**src/rtl/sdram_frame_arbiter.sv**
```systemverilog
// Burst arbiter between the camera write FIFO and the VGA read FIFO, with ping-pong frame banks.
// Optional `ARB_STATS_EN adds burst totals and a read-underrun counter.
module sdram_frame_arbiter #(
    parameter int BURST_LEN    = 512,
    parameter int FRAME_BURSTS = 750,
    parameter int WR_THRESH    = 512,
    parameter int RD_THRESH    = 512,
    parameter int RD_URGENT    = 128
) (
    input  logic        clk_133M_i,
    input  logic        rst_133i,
    input  logic        wr_frame_start,
    input  logic        rd_frame_start,
    input  logic [10:0] wr_fifo_used,
    input  logic [10:0] rd_fifo_used,
    output logic        wr_sdram_req,
    input  logic        wr_sdram_ack,
    output logic [23:0] wr_sdram_add,
    output logic        rd_sdram_req,
    input  logic        rd_sdram_ack,
    output logic [23:0] rd_sdram_add,
    output logic        frame_ready,
    output logic [1:0]  arb_st
`ifdef ARB_STATS_EN
    ,
    output logic [15:0] wr_burst_total,
    output logic [15:0] rd_burst_total,
    output logic [7:0]  rd_underrun_cnt
`endif
);

    localparam int COL_W = $clog2(BURST_LEN);
    localparam int CNT_W = $clog2(FRAME_BURSTS + 1);
    localparam logic [CNT_W-1:0] FB    = CNT_W'(FRAME_BURSTS);
    localparam logic [CNT_W-1:0] FB_M1 = CNT_W'(FRAME_BURSTS - 1);
    localparam logic [10:0] WR_TH  = 11'(WR_THRESH);
    localparam logic [10:0] RD_TH  = 11'(RD_THRESH);
    localparam logic [10:0] RD_URG = 11'(RD_URGENT);
    localparam logic GRANT_WR = 1'b0;
    localparam logic GRANT_RD = 1'b1;

    typedef enum logic [1:0] {IDLE = 2'd0, WR_BUSY = 2'd1, RD_BUSY = 2'd2} arb_state_t;

    arb_state_t       state_q, state_d;
    logic             wr_req_q, wr_req_d, rd_req_q, rd_req_d;
    logic [23:0]      wr_add_q, wr_add_d, rd_add_q, rd_add_d;
    logic             wr_bank_q, wr_bank_d, rd_bank_q, rd_bank_d;
    logic             ready_bank_q, ready_bank_d, frame_ready_q, frame_ready_d;
    logic [CNT_W-1:0] wr_cnt_q, wr_cnt_d, rd_cnt_q, rd_cnt_d;
    logic             wr_active_q, wr_active_d, rd_active_q, rd_active_d;
    logic             last_grant_q, last_grant_d;
    logic             wr_start_q, wr_start_d, rd_start_q, rd_start_d;
    logic             wr_pend_s, rd_pend_s, rd_urgent_s;

    function automatic logic [23:0] burst_addr(input logic bank, input logic [CNT_W-1:0] cnt);
        logic [23:0] a;
        a     = 24'(cnt) << COL_W;
        a[23] = 1'b0;
        a[22] = bank;
        return a;
    endfunction

    // State and datapath registers.
    always_ff @(posedge clk_133M_i) begin
        if (rst_133i) begin
            state_q       <= IDLE;
            wr_req_q      <= 1'b0;
            rd_req_q      <= 1'b0;
            wr_add_q      <= 24'd0;
            rd_add_q      <= 24'd0;
            wr_bank_q     <= 1'b0;
            rd_bank_q     <= 1'b1;
            ready_bank_q  <= 1'b0;
            frame_ready_q <= 1'b0;
            wr_cnt_q      <= '0;
            rd_cnt_q      <= '0;
            wr_active_q   <= 1'b0;
            rd_active_q   <= 1'b0;
            last_grant_q  <= GRANT_RD;
            wr_start_q    <= 1'b0;
            rd_start_q    <= 1'b0;
        end else begin
            state_q       <= state_d;
            wr_req_q      <= wr_req_d;
            rd_req_q      <= rd_req_d;
            wr_add_q      <= wr_add_d;
            rd_add_q      <= rd_add_d;
            wr_bank_q     <= wr_bank_d;
            rd_bank_q     <= rd_bank_d;
            ready_bank_q  <= ready_bank_d;
            frame_ready_q <= frame_ready_d;
            wr_cnt_q      <= wr_cnt_d;
            rd_cnt_q      <= rd_cnt_d;
            wr_active_q   <= wr_active_d;
            rd_active_q   <= rd_active_d;
            last_grant_q  <= last_grant_d;
            wr_start_q    <= wr_start_d;
            rd_start_q    <= rd_start_d;
        end
    end

    // Next-state logic: frame-start application, arbitration and burst completion.
    always_comb begin
        state_d       = state_q;
        wr_req_d      = wr_req_q;
        rd_req_d      = rd_req_q;
        wr_add_d      = wr_add_q;
        rd_add_d      = rd_add_q;
        wr_bank_d     = wr_bank_q;
        rd_bank_d     = rd_bank_q;
        ready_bank_d  = ready_bank_q;
        frame_ready_d = frame_ready_q;
        wr_cnt_d      = wr_cnt_q;
        rd_cnt_d      = rd_cnt_q;
        wr_active_d   = wr_active_q;
        rd_active_d   = rd_active_q;
        last_grant_d  = last_grant_q;
        wr_start_d    = wr_start_q | wr_frame_start;
        rd_start_d    = rd_start_q | rd_frame_start;
        wr_pend_s     = wr_active_q & (wr_fifo_used >= WR_TH) & (wr_cnt_q < FB);
        rd_pend_s     = rd_active_q & (rd_fifo_used <= RD_TH) & (rd_cnt_q < FB);
        rd_urgent_s   = rd_fifo_used < RD_URG;

        case (state_q)
            IDLE: begin
                // Pending frame starts take this IDLE cycle; arbitration resumes on the next one.
                if (wr_start_q || rd_start_q) begin
                    if (wr_start_q) begin
                        wr_start_d  = wr_frame_start;
                        wr_cnt_d    = '0;
                        wr_active_d = 1'b1;
                        if ((wr_cnt_q == FB) && !(rd_active_q && (rd_bank_q == ~wr_bank_q))) begin
                            wr_bank_d = ~wr_bank_q;
                        end else begin
                            wr_bank_d = wr_bank_q;
                        end
                    end else begin
                        wr_start_d = wr_start_q | wr_frame_start;
                    end
                    if (rd_start_q) begin
                        rd_start_d  = rd_frame_start;
                        rd_cnt_d    = '0;
                        rd_bank_d   = ready_bank_q;
                        rd_active_d = frame_ready_q;
                    end else begin
                        rd_start_d = rd_start_q | rd_frame_start;
                    end
                end else if (rd_pend_s && (!wr_pend_s || rd_urgent_s || (last_grant_q == GRANT_WR))) begin
                    state_d      = RD_BUSY;
                    rd_req_d     = 1'b1;
                    rd_add_d     = burst_addr(rd_bank_q, rd_cnt_q);
                    last_grant_d = GRANT_RD;
                end else if (wr_pend_s) begin
                    state_d      = WR_BUSY;
                    wr_req_d     = 1'b1;
                    wr_add_d     = burst_addr(wr_bank_q, wr_cnt_q);
                    last_grant_d = GRANT_WR;
                end else begin
                    state_d = IDLE;
                end
            end
            WR_BUSY: begin
                if (wr_sdram_ack) begin
                    state_d  = IDLE;
                    wr_req_d = 1'b0;
                    if (wr_cnt_q < FB) begin
                        wr_cnt_d = wr_cnt_q + 1'b1;
                    end else begin
                        wr_cnt_d = wr_cnt_q;
                    end
                    if (wr_cnt_q == FB_M1) begin
                        ready_bank_d  = wr_bank_q;
                        frame_ready_d = 1'b1;
                    end else begin
                        frame_ready_d = frame_ready_q;
                    end
                end else begin
                    wr_req_d = 1'b1;
                end
            end
            RD_BUSY: begin
                if (rd_sdram_ack) begin
                    state_d  = IDLE;
                    rd_req_d = 1'b0;
                    if (rd_cnt_q < FB) begin
                        rd_cnt_d = rd_cnt_q + 1'b1;
                    end else begin
                        rd_cnt_d = rd_cnt_q;
                    end
                end else begin
                    rd_req_d = 1'b1;
                end
            end
            default: begin
                state_d  = IDLE;
                wr_req_d = 1'b0;
                rd_req_d = 1'b0;
            end
        endcase
    end

    assign wr_sdram_req = wr_req_q;
    assign rd_sdram_req = rd_req_q;
    assign wr_sdram_add = wr_add_q;
    assign rd_sdram_add = rd_add_q;
    assign frame_ready  = frame_ready_q;
    assign arb_st       = state_q;

`ifdef ARB_STATS_EN
    logic [15:0] wr_total_q, rd_total_q;
    logic [7:0]  underrun_q;

    // Statistics: accepted bursts (wrapping) and reader frame restarts before completion (saturating).
    always_ff @(posedge clk_133M_i) begin
        if (rst_133i) begin
            wr_total_q <= 16'd0;
            rd_total_q <= 16'd0;
            underrun_q <= 8'd0;
        end else begin
            if ((state_q == WR_BUSY) && wr_sdram_ack) begin
                wr_total_q <= wr_total_q + 16'd1;
            end
            if ((state_q == RD_BUSY) && rd_sdram_ack) begin
                rd_total_q <= rd_total_q + 16'd1;
            end
            if (rd_frame_start && rd_active_q && (rd_cnt_q < FB) && (underrun_q != 8'd255)) begin
                underrun_q <= underrun_q + 8'd1;
            end
        end
    end

    assign wr_burst_total  = wr_total_q;
    assign rd_burst_total  = rd_total_q;
    assign rd_underrun_cnt = underrun_q;
`endif

endmodule
```
**config.mk**
```make
export PLATFORM = ihp-sg13g2
export DESIGN_NAME = sdram_frame_arbiter
export DESIGN_NICKNAME = d
export VERILOG_FILES = /design/src/rtl/sdram_frame_arbiter.sv
export SDC_FILE = /design/constraint.sdc
export NUM_CORES = 1
export LEC_CHECK = 0
export BUFFER_PORTS_ARGS = -buffer_cell sg13g2_buf_2
export CAP_MARGIN = 0
export CELL_PAD_IN_SITES_DETAIL_PLACEMENT = 1
export CELL_PAD_IN_SITES_GLOBAL_PLACEMENT = 1
export CORE_MARGIN = 22
export CORE_UTILIZATION = 45
export DETAILED_ROUTE_END_ITERATION = 7
export GPL_TIMING_DRIVEN = 0
export PLACE_DENSITY = 0.94
export REMOVE_ABC_BUFFERS = 1
export SETUP_SLACK_MARGIN = 0.05
export SYNTH_ARGS = -nofsm -noshare
export SYNTH_HDL_FRONTEND = slang
export SYNTH_SLANG_ARGS = --single-unit
export TNS_END_PERCENT = 20
```
**constraint.sdc**
```tcl
create_clock -name clk_133M_i -period 2.09 [get_ports clk_133M_i]
set_input_delay 0.209 -clock clk_133M_i [delete_from_list [all_inputs] [get_ports clk_133M_i]]
set_output_delay 0.209 -clock clk_133M_i [all_outputs]
set_load 0.1 [all_outputs]
```
==> results.ini <==
[final_layout]
insertedDiodeCount = 0
drive_above_1_share = 0.110
synthToLayoutAreaGrowth_pct = 10.7
layout.nets = 572
final_cell_count_no_fill = 543
layout_common_cells = dfrbpq_1, tiehi, buf_2
final_core_util = 0.516

[clock_network]
htreeDepth = 3
cts-hold-fix-buffers = 0
cts-root-buf = buf_4
clkTransAtPathRegs_ns = 0.05
clock_sinks = 55
cts_tree = done
cts_made_buffers = 9
clk_path_buf_depth = 2
clk_latency_ns = 0.24

[synthesis]
synth_cell_types = 35
synth_seq_area_share = 0.408
ys_top_cells_by_area = dfrbpq_1, mux2_1, nand3_1, buf_1, nand2_1
syn_inst = 445
ys_warn_count = 1
synth_top_area_share = 0.408
yosys.area.top_type = dfrbpq_1
syn_area_sq_mm = 0.00660
avgSynthCellArea_sq_um = 14.8
ys_ff_latch = 55

[power_and_ir_drop]
internal-power_mw = 1.62
powerDensity_mw_per_mm2 = 278
p_sw_mw = 0.410
switching_share = 0.202
seq_power_share = 0.705
peakVddDrop_mv = 3.23
clock_power_share = 0.191
p_leak_nw = 386
p_comb_frac = 0.104

[setup_path]
crit_arrival_ns = 1.98
crit_required_ns = 2.21
crit_fanout = 8
crit_type = register to register
end_kind = register
cp-start-kind = register

[floorplan]
die_h_um = 165
start_util = 0.466
io_pins = 81
core_area_sq_mm = 0.0142
fp.dieW_um = 165
floorplan.tapcells = 0
die_area_sq_mm = 0.0273
num_rows = 31

[flow_run]
cap_violations = 0

[sta]
slew_headroom = 0.791
setup_violations = 0
clock.fmax_mhz = 537
fin_hold_ws_ns = 0.144
fanout_violations = 0
slew_violations = 0
finalHoldViolations = 0
period_needed_ns = 1.86
skew_ns = 0.0121
worst_pin_slew_ns = 0.525
layout_worst_path_cycle_share = 0.891
rsz0062_at_grt = false

[placed_design]
numPortBuffers = 45
placed_cells = 530
gp_congestion = 0.524
hpwl_um = 11600

[drt]
wl_per_cell_um = 27.0
drc_errors = 0
vias = 3329
antenna_left = 0
drtPass1Iterations = 4
drtIter0Drc = 179
wl_um = 14600
viasPerCell = 6.13

[global_route]
grt_start_max_net_pins = 9
grt_pass1_vias = 3518
grt_pass1_wl_um = 23100
antenna_found_initial = 0
gr-usage-all-layers = 0.0747
grt_remaining_overflow = 0

[worst_hold_path]
min_path_type = input pin to register

[run_status]
status = finished clean

-- final cells by class --
| class | count | area (sq um) |
|---|---|---|
| clock inverter | 1 | 5.44 |
| multi-input combinational | 304 | 3160 |
| inverter | 16 | 87.1 |
| tie | 81 | 588 |
| sequential | 55 | 2690 |
| timing repair buffer | 77 | 640 |
| fill | 1068 | 6860 |
| clock buffer | 9 | 131 |
-- worst max-delay path, stage by stage (launching register included) --
cell and delay [ns]:
dfrbpq_1 0.17, buf_1 0.15, buf_1 0.20, nor4_2 0.22
nand4_1 0.20, nor2_2 0.08, buf_1 0.18, buf_1 0.27
mux2_1 0.23, nand3_1 0.05
-- through the flow --
step | cell area, sq um | setup WS (ns) | TNS, ns | power (mW)
2_1_floorplan | 6530 | 0.293 | 0 | 1.60
3_5_place_dp | 7150 | -0.124 | -0.663 | 1.66
4_1_cts | 7300 | 0.142 | 0 | 2.03
5_1_grt | 7310 | 0.126 | 0 | 2.09
3_3_place_gp | 6940 | 0.0991 | 0 | 1.64
6_report | 7310 | 0.227 | 0 | 2.03
-- Yosys cell counts, drive strengths merged --
cell	count
a21oi	24
or2	4
a22oi	4
inv	16
xor2	1
and2	6
nand2	38
a221oi	2
nor2b	23
or4	12
mux2	26
nand2b	11
buf	68
and4	7
and3	5
nor3	7
dfrbpq	55
xnor2	3
a21o	9
tiehi	1
nand4	8
nor4	17
o21ai	26
nor2	25
nand3	43
nand3b	3
tielo	1
-- routing by layer --
metal / wire length (um) / vias to the layer above / GRT usage
Metal5: 16 / - / 0
Metal3: 6600 / 99 / 0.114
Metal4: 607 / 6 / 0.00596
Metal1: - / 1675 / -
Metal2: 7410 / 1549 / 0.188
-- cells by family after synthesis --
family,after synthesis,synth area share
xor gates and xnor gates,4,0.00880
other,2,0.00220
and+or+nand+nor,209,0.301
DFF,55,0.408
muxes,26,0.0715
buffers and inverters,84,0.110
AOI/OAI and AO/OA,65,0.0978
-- what timing repair did --
item | 4_1_cts | 5_1_grt
setup buffers | 1 | 2
endpoints found under the hold margin | 0 | 0
endpoints found under the setup margin | 7 | 7
resized for setup | 0 | 0
pin swaps | 1 | 1
-- sequential cells by signal, summed over array words and instances (netlist names) --
name          cells
wr_bank_q         1
rd_cnt_q         10
ready_bank_q      1
frame_ready       1
wr_cnt_q         10
last_grant_q      1
wr_active_q       1
wr_sdram_req      1
rd_sdram_add     11
rd_bank_q         1
rd_start_q        1
wr_sdram_add     11
wr_start_q        1
rd_active_q       1
rd_sdram_req      1
arb_st            2
-- path summary, 6_finish.rpt --
path                                                start                       endpoint  slack (ns)  depth (start not counted)
worst min register to register  wr_sdram_req$_SDFFE_PP0P_      wr_sdram_req$_SDFFE_PP0P_        0.35                          2
worst min-delay path                       rd_frame_start          rd_start_q$_SDFF_PP0_        0.14                          3
worst max-delay path               arb_st[1]$_SDFFE_PP0P_  wr_sdram_add[11]$_SDFFE_PP0P_        0.23                          9
worst max register to register     arb_st[1]$_SDFFE_PP0P_  wr_sdram_add[11]$_SDFFE_PP0P_        0.23                          9
-- power groups by stage --
stage | clock, mW | combinational (mW) | sequential (mW)
final | 0.387 | 0.211 | 1.43
after detailed placement | 0 | 0.203 | 1.45
after CTS | 0.397 | 0.204 | 1.43
after global placement | 0 | 0.185 | 1.46
after floorplan | 0 | 0.141 | 1.46
after global routing | 0.432 | 0.225 | 1.43
Power figures use the tool's default switching activity.
